[config.mk]
export PLATFORM = asap7
export DESIGN_NAME = ifetch_unit
export DESIGN_NICKNAME = d
export VERILOG_FILES = /design/src/rtl/ifetch_unit.sv
export SDC_FILE = /design/constraint.sdc
export NUM_CORES = 1
export LEC_CHECK = 0
export BUFFER_PORTS_ARGS = -buffer_cell BUFx2_ASAP7_75t_R
export CAP_MARGIN = 20
export CORE_UTILIZATION = 59
export CORNER = TC
export DETAILED_ROUTE_END_ITERATION = 10
export PLACE_DENSITY_LB_ADDON = 0.12
export SKIP_CTS_REPAIR_TIMING = 1
export SLEW_MARGIN = 20
export SYNTH_ARGS = -nofsm -noshare
export SYNTH_HDL_FRONTEND = slang
export SYNTH_SLANG_ARGS = --single-unit
[constraint.sdc]
# times in ps, capacitances in fF
create_clock -name clk -period 830 [get_ports clk]
set_clock_uncertainty 15 [all_clocks]
set_input_delay 83 -clock clk [delete_from_list [all_inputs] [get_ports clk]]
set_output_delay 83 -clock clk [all_outputs]
set_load 0.5 [all_outputs]
[src/rtl/ifetch_unit.sv]
// Instruction fetch stage: owns the PC, addresses the combinational instruction ROM,
// and holds the fetched word in an IF/ID register behind a valid/ready handshake.
module ifetch_unit #(
  parameter int              XLEN     = 32,
  parameter logic [XLEN-1:0] RESET_PC = '0
) (
  input  logic            clk,
  input  logic            rst_n,
  output logic [XLEN-1:0] imem_adr,
  input  logic [XLEN-1:0] imem_inst,
  input  logic            redirect_valid,
  input  logic [XLEN-1:0] redirect_pc,
  output logic            if_valid,
  input  logic            if_ready,
  output logic [XLEN-1:0] if_pc,
  output logic [XLEN-1:0] if_inst,
  output logic [XLEN-1:0] if_pc_plus4,
  output logic            misalign_err,
  output logic [XLEN-1:0] fetch_count
);

  typedef enum logic [1:0] {
    BOOT = 2'd0,
    RUN  = 2'd1,
    HALT = 2'd2
  } state_t;

  state_t          state, state_nxt;
  logic [XLEN-1:0] pc, pc_nxt;
  logic            valid_nxt;
  logic            err_nxt;
  logic            capture;
  logic            fire;
  logic            load_ok;
  logic            misaligned;

  assign imem_adr   = pc;
  assign fire       = if_valid & if_ready;
  assign load_ok    = !if_valid | if_ready;
  assign misaligned = redirect_pc[1:0] != 2'b00;

  // NOTE: every signal written here gets a default first, so no path leaves
  // one unassigned and no latch is inferred.
  always_comb begin
    state_nxt = state;
    pc_nxt    = pc;
    valid_nxt = if_valid;
    err_nxt   = misalign_err;
    capture   = 1'b0;
    case (state)
      BOOT, RUN: begin
        if (redirect_valid && misaligned) begin
          state_nxt = HALT;
          err_nxt   = 1'b1;
          valid_nxt = 1'b0;
        end else if (redirect_valid) begin
          // Flush: the word currently on imem_inst belongs to the wrong path.
          state_nxt = RUN;
          pc_nxt    = redirect_pc;
          valid_nxt = 1'b0;
        end else if (state == BOOT) begin
          state_nxt = RUN;
        end else if (load_ok) begin
          capture   = 1'b1;
          valid_nxt = 1'b1;
          pc_nxt    = pc + XLEN'(4);
        end
      end
      HALT: begin
        valid_nxt = 1'b0;
      end
      default: begin
        state_nxt = HALT;
        valid_nxt = 1'b0;
      end
    endcase
  end

  // NOTE: sequential state uses non-blocking assignments so every register
  // samples the pre-edge values, independent of statement order.
  always_ff @(posedge clk or negedge rst_n) begin
    if (!rst_n) begin
      state        <= BOOT;
      pc           <= RESET_PC;
      if_valid     <= 1'b0;
      misalign_err <= 1'b0;
      fetch_count  <= '0;
    end else begin
      state        <= state_nxt;
      pc           <= pc_nxt;
      if_valid     <= valid_nxt;
      misalign_err <= err_nxt;
      // A handshake in a flushing cycle still delivered its instruction.
      fetch_count  <= fetch_count + XLEN'(fire);
    end
  end

  // IF/ID payload only moves on a capture, which keeps it frozen during stalls and HALT.
  always_ff @(posedge clk or negedge rst_n) begin
    if (!rst_n) begin
      if_pc       <= '0;
      if_inst     <= '0;
      if_pc_plus4 <= '0;
    end else if (capture) begin
      if_pc       <= pc;
      if_inst     <= imem_inst;
      if_pc_plus4 <= pc + XLEN'(4);
    end
  end

endmodule

### Word level (Yosys, flattened, before mapping)

Index checks and enable logic that the tools add are counted.

* add/sub/neg operators: 2
* reductions and logical operators: 10
* bitwise operators: 4
* eq/ne operators: 6
* muxes and demuxes: 17

Operators by type and width (number)
* $mux W32: 3
* $add A32 B1 Y32: 1
* $add A32 B3 Y32 const B: 1
* $ne A4 B4 Y1 const B: 3
* $mux W1: 10
* $mux W2: 3
* $reduce_and A2 Y1: 3
* $pmux W2 S2: 1
* $reduce_and A4 Y1: 1
* $reduce_bool A2 Y1: 2
* $eq A2 B1 Y1 const B: 1
* $eq A2 B2 Y1 const B: 1
* $logic_not A2 Y1: 1
* $ne A2 B2 Y1 const B: 1
* $not A1 Y1: 2
* $reduce_or A2 Y1: 1
* $and A1 B1 Y1: 1
* $logic_and A1 B1 Y1: 1
* $logic_not A1 Y1: 1
* $or A1 B1 Y1: 1

* output and inout bits: 162
* input port bits: 68
* word-level logic and storage cells: 47
* bits in registers: 164

### Depth between registers and ports, before layout

Gate-level depths: netlist of run 1.

* word-level depth: 7
* depth in mapped cells: 8
* depth with buffers taken out: 5

### Worst setup path after synthesis of run 1

OpenSTA, ideal clock, no wires.

* path type: register -> register
* start point: reg pc[2], in the netlist imem_adr[2]
* end point: reg pc[18], in the netlist imem_adr[18]
* arrival: 317.1 ps
* cell stages (with the launch flop): 9
* period minus slack after synthesis: 357.8 ps
* path buffers: 3
* setup time: 25.7 ps
* setup slack: 472.2 ps
* data required time: 789.3 ps
* cells stage by stage: DFFASRHQNx1 -> BUFx6f -> OR5x1 -> BUFx3 -> OR4x2 -> BUFx3 -> OR3x1 -> OA33x2 -> OAI21x1

* longest elaborated chain between the ends: 4

RTL lines
* start: declaration: line 29 `logic [XLEN-1:0] pc, pc_nxt;`
* start signal: assignment: line 90 `pc <= pc_nxt;`
* $add A32 B3 Y32: line 66 `pc_nxt = pc + XLEN'(4);`
* $mux W32: line 63 `end else if (load_ok) begin`
* $mux W32: line 61 `end else if (state == BOOT) begin`
* $mux W32: line 56 `end else if (redirect_valid) begin`

Every way passes these cells. The select of a mux whose other input is x is not followed.
A chain may end at the register's enable or synchronous reset.

### Worst setup path after layout of run 1

* start point: in redirect_valid
* end point: reg pc[11], in the netlist imem_adr[11]

* longest elaborated chain between the ends: 3
* elaborated cells between the ends (all ways): 6
* those cells by class: eq/ne (1); mux (1); bitwise (1); reduce/logical (3)

RTL lines
* start: declaration: line 11 `input logic redirect_valid,`
* branches (longest 3 deep; another with $reduce_and A4 Y1)

Several ways; the timed one is not identified.

==> summary.md, run 1 <==
| Metric | Value |
|---|---|
| Status | complete, no violations |
| CP required | 874 ps |
| DP Area | 143 um2 |
| RSZ-0062 raised after global routing | no |
| CP arrival | approximately 540 ps |
| Final hold vios | 0 |
| Slew HR | between 20% and 30% |
| Setup crit start kind | input pin |
| CTS buffer count | 17 |
| HPWL after DPL | between 1500 and 2000 um |
| DR WL/cell | 2.00 um |
| GRT overflow | 0 |
| CTS tree | done |
| Diodes inserted | 0 |
| Die Span Y | roughly 16 um |
| DRT iter0 DRCs | 262 |
| Gpl congestion | about 0.56 |
| Yosys cell types | 33 |
| Clk pwr share | a little over half |
| Critical path class | input pin to register |
| Cell-internal power | 270 uW |
| Hold WC Path Type | input pin to register |
| Combinational Power Share | 7.9% |
| Final slew viol count | 0 |
| Final setup viols | 0 |
| Syn. warnings | 1 |
| Multi-input logic area | ~47 um2 |
| Worst-path maximum fanout | 74 |
| Final period utilization | 60.2% |
| Syn-to-layout area delta | 23.9% |
| Final Cell Area | about 150 um2 |
| Sw frac | approximately 28% |
| Measured slew at the worst slew-check pin | around 230 ps |
| Nets | ~1,300 |
| Crit. End Element | register |
| Post-synthesis sequential area ratio | roughly 51% |
| Clock Latency Late Sink | approximately 85 ps |
| First-pass GRT wire length | between 4000 and 5000 um |
| Avg Inst Size Synth | about 0.14 um2 |
| Max Cap Viol | 0 |
| Vias | approximately 9,000 |
| Initial core utilization | around three fifths |
| Layout fillers | 1,122 |
| Rows | 52 |
| Sequential share of power | 38.4% |
| Via-to-Cell Ratio | 6.91 |
| Vias in the first global route | approximately 8,100 |
| Post-layout minimum cycle time | around 500 ps |
| Die area | 265 um2 |
| Gr usage total | 12.0% |
| Clock root cell | BUFx4 |
| DRT Wirelength | between 2000 and 3000 um |
| Largest net degree at the start of global routing | 119 |
| FMAX | around 2000 MHz |
| Seq cells post-synth | ~160 |
| Drt drc | 0 |
| Setup tns final | 0 ps |
| Post-Syn Instances | 852 |
| Static leakage | approximately 120 nW |
| Antenna viol nets, final | 0 |
| Htree depth | 4 |
| Switch Pwr | between 100 and 150 uW |
| DR pass1 iterations | 4 |
| Clock sink count | 162 |
| Area of the mapped netlist | roughly 120 um2 |
| Power density over the cells | roughly 2500 mW/mm2 |
| Top-level I/O count | 230 |
| Core area | approximately 200 um2 |
| Clock buffer depth | 2 |
| Die X | 16.3 um |
| Share of post-route cells with drive strength above 1 | roughly a third |
| Largest vdd supply drop | 1170 uV |
| Clock Pin Slew Worst Setup and Hold Paths | about 16 ps |
| Total power | around 380 uW |
| # port buffers | ~230 |
| Reg area | just over 60 um2 |
## worst max-delay path: stages
cell	delay [ps]
BUFx2	66
INVx2	19
BUFx3	78
NAND2x1	100
BUFx3	75
OR4x1	40
AND4x1	30
## metrics by stage
stage	setup WS [ps]	instances	utilization [%]	hold WS, ps
after floorplan	472	1013	-	38.7
after global placement	278	1290	71.8	41.6
after detailed placement	270	1290	71.8	42.5
after CTS	355	1321	74.4	-0.187
after global routing	317	1325	74.8	2.61
final	330	1325	74.8	7.31
## per-layer routing
layer	routed length (um)	GRT usage, %
M7	0	0
M6	0	0
M5	126	3.85
M4	369	4.32
M3	1290	23.8
M2	861	27.2
## synth_stat cells
cell | number | area (um2)
AO22x1 | 4 | 0.525
OR4x2 | 1 | 0.117
OA22x2 | 2 | 0.292
AND4x1 | 6 | 0.612
AOI22x1 | 4 | 0.583
AND5x1 | 1 | 0.117
NOR2x1 | 13 | 1.14
BUFx6f | 1 | 0.146
AO21x1 | 78 | 6.82
OA211x2 | 11 | 1.28
INVx1 | 169 | 7.39
OA21x2 | 46 | 4.69
AOI211x1 | 1 | 0.175
OR4x1 | 29 | 2.96
BUFx2 | 58 | 4.23
OA33x2 | 1 | 0.146
NAND2x1 | 44 | 3.85
NAND3x1 | 8 | 1.28
XNOR2x2 | 31 | 4.97
BUFx3 | 2 | 0.175
AO221x1 | 2 | 0.292
AOI21x1 | 7 | 0.816
AO32x1 | 11 | 1.28
TIEHIx1 | 1 | 0.0437
AND2x2 | 22 | 1.92
OR5x1 | 11 | 1.28
DFFASRHQNx1 | 162 | 61.4
OR2x2 | 16 | 1.40
NOR3x1 | 1 | 0.160
OR3x1 | 39 | 3.41
AND3x1 | 50 | 4.37
OAI21x1 | 19 | 2.22
XNOR2x1 | 1 | 0.175
## final cells by class
cell class,count,share of cell area (%)
multi-input cells,459,31.5
well taps,104,2.03
clock buffers,25,3.10
inverters,169,4.97
clock inverters,6,0.352
flip-flops and latches,162,41.2
tie cells,162,4.75
repair buffers,238,12.1
## placed cells by master, fill, tap and decap left out, drive strengths merged
master | netlist | final
NAND2 | 44 | 44
NAND3 | 8 | 8
OA33 | 1 | 1
OA211 | 11 | 11
AND4 | 6 | 6
AND5 | 1 | 1
AND2 | 22 | 22
AND3 | 50 | 50
BUF | 61 | 263
OR5 | 11 | 11
DFFASRHQN | 162 | 162
TIEHI | 1 | 162
OA21 | 46 | 46
AOI21 | 7 | 7
OA22 | 2 | 2
AO221 | 2 | 2
OAI21 | 19 | 19
INV | 169 | 175
AO21 | 78 | 78
AO22 | 4 | 4
OR3 | 39 | 39
OR4 | 30 | 30
AOI211 | 1 | 1
NOR2 | 13 | 13
XNOR2 | 32 | 32
AOI22 | 4 | 4
AO32 | 11 | 11
NOR3 | 1 | 1
OR2 | 16 | 16
## cells by family (layout without fill, tap and decap cells)
group           after synthesis  after routing  share of synthesized area [%]
simple gates                241            241                           18.8
buf+inv                     230            438                           9.93
compound gates              186            186                           15.9
flops                       162            162                           51.0
xor+xnor                     32             32                           4.28
other cells                   1            162                         0.0364
## registers in the layout, summed over array words and instances, names as in the netlist
signal / cells
fetch_count: 32
if_inst: 32
if_pc: 32
imem_adr: 32
if_pc_plus4: 30
state: 2
if_valid: 1
misalign_err: 1
## worst paths after layout
kind	startpoint	depth (start not counted)	slack (ps)	endpoint
worst min register to register	misalign_err	1	41	misalign_err
worst max register to register	if_valid	7	376	if_pc_plus4[11]
min in group asynchronous	rst_n	2	12	if_pc[9]
worst max-delay path	redirect_valid	7	330	imem_adr[11]
max in group asynchronous	rst_n	4	604	imem_adr[25]
worst min-delay path	redirect_pc[14]	3	7	imem_adr[14]
## power groups by stage
stage	clock (mW)	combinational (mW)	sequential (mW)
6_report	0.202	0.0297	0.145
3_3_place_gp	0	0.0285	0.148
5_1_grt	0.210	0.0315	0.145
4_1_cts	0.203	0.0286	0.145
3_5_place_dp	0	0.0286	0.148
2_1_floorplan	0	0.0155	0.148
No activity file was read; power rests on OpenSTA's default activity.
==> run 2, diff against run 1 <==
- CORE_UTILIZATION: 59 -> 50
- clock period: 830 -> 444 ps (I/O delays scaled with it)
==> summary.md, run 2 (synthesis results as in run 1) <==
| Metric | Value |
|---|---|
| Status | complete, no violations |
| Clock buffer depth | 2 (unchanged) |
| Vias | 9,696 (+5.8%) |
| M2 GRT Util | 25.8% (-1.4 points) |
| Cell family with most CP delay | simple AND/OR/NAND/NOR gates |
| Rows | 57 (+9.6%) |
| Inst Count DP | 1,315 (+1.9%) |
| CP required | 504 ps (-370 ps) |
| Syn-to-layout area delta | 31.6% |
| M4 Use GR | 3.31% (-1.0 points) |
| Layout fillers | 1,351 (+20%) |
| Final period utilization | 89.4% |
| Diodes inserted | 0 (unchanged) |
| WP buf/inv | 1 (-3) |
| Gpl congestion | 0.564 (+0.62%) |
| Switch Pwr | 215 uW (+100%) |
| Multi-input logic area | 46.9 um2 (unchanged) |
| Non-filler cells, final | 1,460 (+10%) |
| CTS buffer count | 17 (unchanged) |
| Power density over the cells | 4460 mW/mm2 (+77%) |
| Slowest-stage cell, CP | DFFASRHQNx1 |
| # port buffers | 229 (unchanged) |
| Share of post-route cells with drive strength above 1 | 39.0% (+6.2 points) |
| Clk pwr share | 51.6% (-2.1 points) |
| Top-level I/O count | 230 (unchanged) |
| Combinational Power Share | 10.1% (+2.2 points) |
| Final hold vios | 0 (unchanged) |
| Clock Latency Late Sink | 86 ps (about the same) |
| Measured slew at the worst slew-check pin | 211 ps (-20.2 ps) |
| Static leakage | 130 nW (+7.7%) |
| Clock Pin Slew Worst Setup and Hold Paths | 18 ps (+2 ps) |
| Slew HR | 34.1% (+6.3 points) |
| Fin worst setup slack | 47.0 ps (-283 ps) |
| Hold WC Path Type | input pin to register |
| Vias in the first global route | 8,458 (+4.0%) |
| GR peak layer | M2 |
| Post-Route Utilization | 66.6% (-8.2 points) |
| Total power | 706 uW (+88%) |
| Most frequent cells in the layout | BUFx2, INVx1, DFFASRHQNx1, TIEHIx1, AO21x1 |
| Most common cell after layout, fill and taps aside | BUFx2 |
| Die X | 17.5 um (+7.6%) |
| Worst-path maximum fanout | 18 (-76%) |
| RSZ-0062 raised after global routing | no |
| DRT Wirelength | 2890 um (+9.2%) |
| Gr usage total | 10.9% (-1.1 points) |
| Post-layout minimum cycle time | approximately 400 ps |
| Sequential share of power | 38.2% (-0.2 points) |
| DRT iter0 DRCs | 258 (-1.5%) |
| Largest vdd supply drop | 2500 uV (+110%) |
| Final slew viol count | 0 (unchanged) |
| Via-to-Cell Ratio | 6.64 (-4.0%) |
| GRT overflow | 0 (unchanged) |
| Final setup viols | 0 (unchanged) |
| First-pass GRT wire length | 4310 um (+4.9%) |
| Nets | 1,401 (+9.7%) |
| FMAX | 2520 MHz |
| Crit path cell chain | OR4x1 > OR4x2 > BUFx3 > OR2x2 > OR3x1 > OA211x2 |
| Clock root cell | BUFx4 |
| Reg area | 61.4 um2 (unchanged) |
| Setup tns final | 0 ps (unchanged) |
| Pre-CTS setup slack | 57.7 ps (-212 ps) |
| Htree depth | 4 (unchanged) |
| Die Span Y | 17.5 um (+7.6%) |
| Largest net degree at the start of global routing | 74 (-38%) |
| Critical path class | register to register |
| CTS tree | done |
| Drt drc | 0 (unchanged) |
| Core area | 238 um2 (+19%) |
| M3 Resource Use GR | 21.0% (-2.8 points) |
| HPWL after DPL | 2000 um (+5.0%) |
| Sw frac | 30.5% (+2.1 points) |
| Setup crit start kind | register |
| CP arrival | 457 ps (-87 ps) |
| Initial core utilization | 50.6% (-9.7 points) |
| Max Cap Viol | 0 (unchanged) |
| CP peak stage delay | 81 ps (-18 ps) |
| Crit. End Element | register |
| Die area | 307 um2 (+16%) |
| Cell-internal power | 491 uW (+82%) |
| DR pass1 iterations | 4 (unchanged) |
| Antenna viol nets, final | 0 (unchanged) |
| Clock sink count | 162 (unchanged) |
| DR WL/cell | 1.98 um (-0.88%) |
==> run 2: cell types whose count changed in the layout (fill, tap and decap cells not counted), sizes merged <==
cell     before  now
BUF         263  384
INV         175  178
CKINVDC       0    1
==> run 2: per-layer routing <==
| layer | vias up | part of all wire (%) | routed length [um] |
|---|---|---|---|
| M3 | 685 | 48 | 1400 |
| M2 | 5275 | 35 | 1020 |
| M7 | - | 0 | 0 |
| M4 | 159 | 11 | 321 |
| M6 | 0 | 0 | 0 |
| M5 | 0 | 5.3 | 152 |
| M1 | 3577 | - | - |
==> run 2: power groups by stage <==
stage          registers [mW]  clock network (mW)  logic (mW)
3_3_place_gp            0.277                   0      0.0541
6_report                0.270               0.365      0.0717
4_1_cts                 0.270               0.368      0.0544
5_1_grt                 0.270               0.380      0.0759
2_1_floorplan           0.276                   0      0.0290
3_5_place_dp            0.277                   0      0.0543
==> run 2: worst paths after layout <==
path,start,endpoint,slack [ps],cells past startpoint
max,imem_adr[9],if_pc_plus4[22],47,6
min,redirect_pc[24],imem_adr[24],4,4
max reg2reg,imem_adr[9],if_pc_plus4[22],47,6
min reg2reg,if_pc_plus4[8],if_pc_plus4[8],42,1
max in group asynchronous,rst_n,if_inst[8],321,4
min in group asynchronous,rst_n,if_inst[27],5,4
==> run 2: final cells by class <==
type | instances | area share [%]
multi-input combinational | 459 | 29.6
sequential | 162 | 38.8
clock buffer | 22 | 2.51
tap | 114 | 2.10
timing repair buffer | 362 | 17.1
clock inverter | 10 | 0.709
tie | 162 | 4.48
inverter | 169 | 4.68
==> run 2: metrics by stage <==
step / instance area [um2] / hold WS [ps]
finish: 158 / 3.57
global route: 158 / -0.00838
CTS: 150 / -33.9
detailed placement: 145 / 41.3
global placement: 145 / 41.1
floorplan: 127 / 8.24
==> run 2: worst min-delay path: cells and delay by family <==
family,cells,cell delay [ps]
simple gates,2,37
buf+inv,1,17
compound gates,1,16
==> run 3, diff against run 2 <==
==> constraint.sdc (replaced) <==
# times in ps, capacitances in fF
create_clock -name clk -period 444 [get_ports clk]
set_clock_uncertainty 15 [all_clocks]
set_input_delay 88.8 -clock clk [delete_from_list [all_inputs] [get_ports clk]]
set_output_delay 88.8 -clock clk [all_outputs]
set_load 0.5 [all_outputs]
==> summary.md, run 3 (synthesis results as in run 1) <==
| Metric | Value |
|---|---|
| Final Cell Area | 150 um2 (-5.2%) |
| HPWL after DPL | 2010 um (+0.86%) |
| Clock root cell | BUFx4 |
| Htree depth | 4 (unchanged) |
| Power density over the cells | 4610 mW/mm2 (+3.3%) |
| Measured slew at the worst slew-check pin | 151 ps (-59.6 ps) |
| Critical path origin | imem_adr[9] |
| Fin worst setup slack | 62.3 ps (+15.3 ps) |
| DRT iter0 DRCs | 151 (-41%) |
| DR WL/cell | 2.05 um (+3.7%) |
| Clock Pin Slew Worst Setup and Hold Paths | 19 ps (about the same) |
| Drt drc | 0 (unchanged) |
| DRT Wirelength | 2770 um (-4.4%) |
| Switch Pwr | 219 uW (+1.9%) |
| Final setup viols | 0 (unchanged) |
| Core area | 238 um2 (unchanged) |
| Setup tns final | 0 ps (unchanged) |
| Hold WC Path Type | input pin to asynchronous set/reset pin |
| CP peak stage delay | 81 ps (about the same) |
| Most frequent cells in the layout | BUFx2, INVx1, DFFASRHQNx1, TIEHIx1, AO21x1 |
| DP Area | 145 um2 (about the same) |
| First-pass GRT wire length | 4230 um (-1.8%) |
| Sequential share of power | 39.0% (+0.8 points) |
| # port buffers | 229 (unchanged) |
| WL M4 | 313 um (-2.5%) |
| Pre-CTS setup slack | 60.2 ps (+2.49 ps) |
| Clk pwr share | 53.1% (+1.5 points) |
| M4 Use GR | 3.64% (+0.33 points) |
| GR peak layer | M2 |
| Vias | 9,176 (-5.4%) |
| Clock Latency Late Sink | 86 ps (about the same) |
| M2 WL | 1010 um (-1.4%) |
| R2R Setup Slk | 62 ps (+15 ps) |
| Final slew viol count | 0 (unchanged) |
| Antenna viol nets, final | 0 (unchanged) |
| DR pass1 iterations | 4 (unchanged) |
| CTS buffer count | 17 (unchanged) |
| Vias in the first global route | 8,348 (-1.3%) |
| Diodes inserted | 0 (unchanged) |
| Via-to-Cell Ratio | 6.82 (+2.7%) |
| Slew HR | 52.7% (+19 points) |
| Largest net degree at the start of global routing | 60 (-19%) |
| Gr usage total | 10.8% (-0.14 points) |
| R2R cell count | 6 (unchanged) |
| CP required | 504 ps (about the same) |
| Post-layout minimum cycle time | 382 ps (-15.3 ps) |
| M3 Resource Use GR | 20.8% (-0.16 points) |
| Die Span Y | 17.5 um (unchanged) |
| Critical R2R Capture | if_pc_plus4[22] |
| Worst-path maximum fanout | 19 (+1) |
| Critical path class | register to register |
| Crit path cell chain | OR4x1 > OR4x2 > BUFx3 > OR2x2 > OR3x1 > OA211x2 |
| Routed wl M3 | 1310 um (-6.0%) |
| RSZ-0062 raised after global routing | no |
| FMAX | 2620 MHz (+4.0%) |
| Clock buffer depth | 2 (unchanged) |
| Combinational Power Share | 7.9% (-2.2 points) |
| CTS tree | done |
| Inst Count DP | 1,314 (-0.076%) |
| Initial core utilization | 50.6% (unchanged) |
| Die X | 17.5 um (unchanged) |
| Cell-internal power | 473 uW (-3.7%) |
| Die area | 307 um2 (unchanged) |
| Setup crit start kind | register |
| Non-filler cells, final | 1,346 (-7.8%) |
| Nets | 1,287 (-8.1%) |
| Syn-to-layout area delta | 24.8% |
| Top-level I/O count | 230 (unchanged) |
| CP arrival | 442 ps (-15 ps) |
| Final hold vios | 0 (unchanged) |
| Gpl congestion | 0.558 (-0.96%) |
| Crit. End Element | register |
| Max Cap Viol | 0 (unchanged) |
| Final period utilization | 86.0% (-3.4 points) |
| Total power | 692 uW (-2.0%) |
| Largest vdd supply drop | 2680 uV (+7.4%) |
| Status | complete, no violations |
| Clock sink count | 162 (unchanged) |
| Most common cell after layout, fill and taps aside | BUFx2 |
| Launching point of the worst reg2reg path | imem_adr[9] |
| M2 GRT Util | 25.5% (-0.30 points) |
| Rows | 57 (unchanged) |
| Static leakage | 122 nW (-6.0%) |
| WP buf/inv | 1 (unchanged) |
| Cell family with most CP delay | simple AND/OR/NAND/NOR gates |
| GRT overflow | 0 (unchanged) |
| Slowest-stage cell, CP | DFFASRHQNx1 |
| Share of post-route cells with drive strength above 1 | 33.4% (-5.6 points) |
| Sw frac | 31.7% (+1.2 points) |
==> run 3: layout make-up <==
cell class / instances / area, um2
tie: 162 / 7.09
clock inverter: 12 / 1.41
fill: 1390 / 87.6
timing repair buffer: 248 / 18.9
inverter: 169 / 7.41
sequential: 162 / 61.4
tap: 114 / 3.32
clock buffer: 20 / 3.72
multi-input combinational: 459 / 46.9
==> run 3: routing by layer <==
layer | up-vias | part of all wire, %
M7 | - | 0
M6 | 0 | 0
M5 | 0 | 4.7
M4 | 162 | 11
M3 | 683 | 48
M2 | 4981 | 36
M1 | 3350 | -
==> run 3: worst register-to-register path, delay by kind of cell (launching register included) <==
family	cells	stage delay, ps
AO/OA/AOI/OAI	1	38
buffers and inverters	1	45
flip-flops	1	81
AND/OR/NAND/NOR	4	193
==> run 3: worst max path at each step <==
stage	to	cells past startpoint	slack, ps
2_1_floorplan	imem_adr[18]	8	86
3_3_place_gp	fetch_count[31]	6	63
3_5_place_dp	fetch_count[31]	6	60
4_1_cts	if_pc_plus4[22]	6	63
5_1_grt	if_pc_plus4[22]	6	52
6_report	if_pc_plus4[22]	6	62
==> run 3: power groups by stage <==
stage,logic (mW),clock network (mW),registers (mW)
finish,0.0550,0.367,0.270
global route,0.0587,0.383,0.270
CTS,0.0549,0.371,0.270
detailed placement,0.0548,0,0.277
global placement,0.0547,0,0.277
floorplan,0.0290,0,0.276
==> run 3: stage by stage <==
step	util [%]	hold WS (ps)
2_1_floorplan	-	38.7
3_3_place_gp	61.0	41.8
3_5_place_dp	61.0	41.8
4_1_cts	63.2	8.88
5_1_grt	63.2	7.77
6_report	63.2	7.31
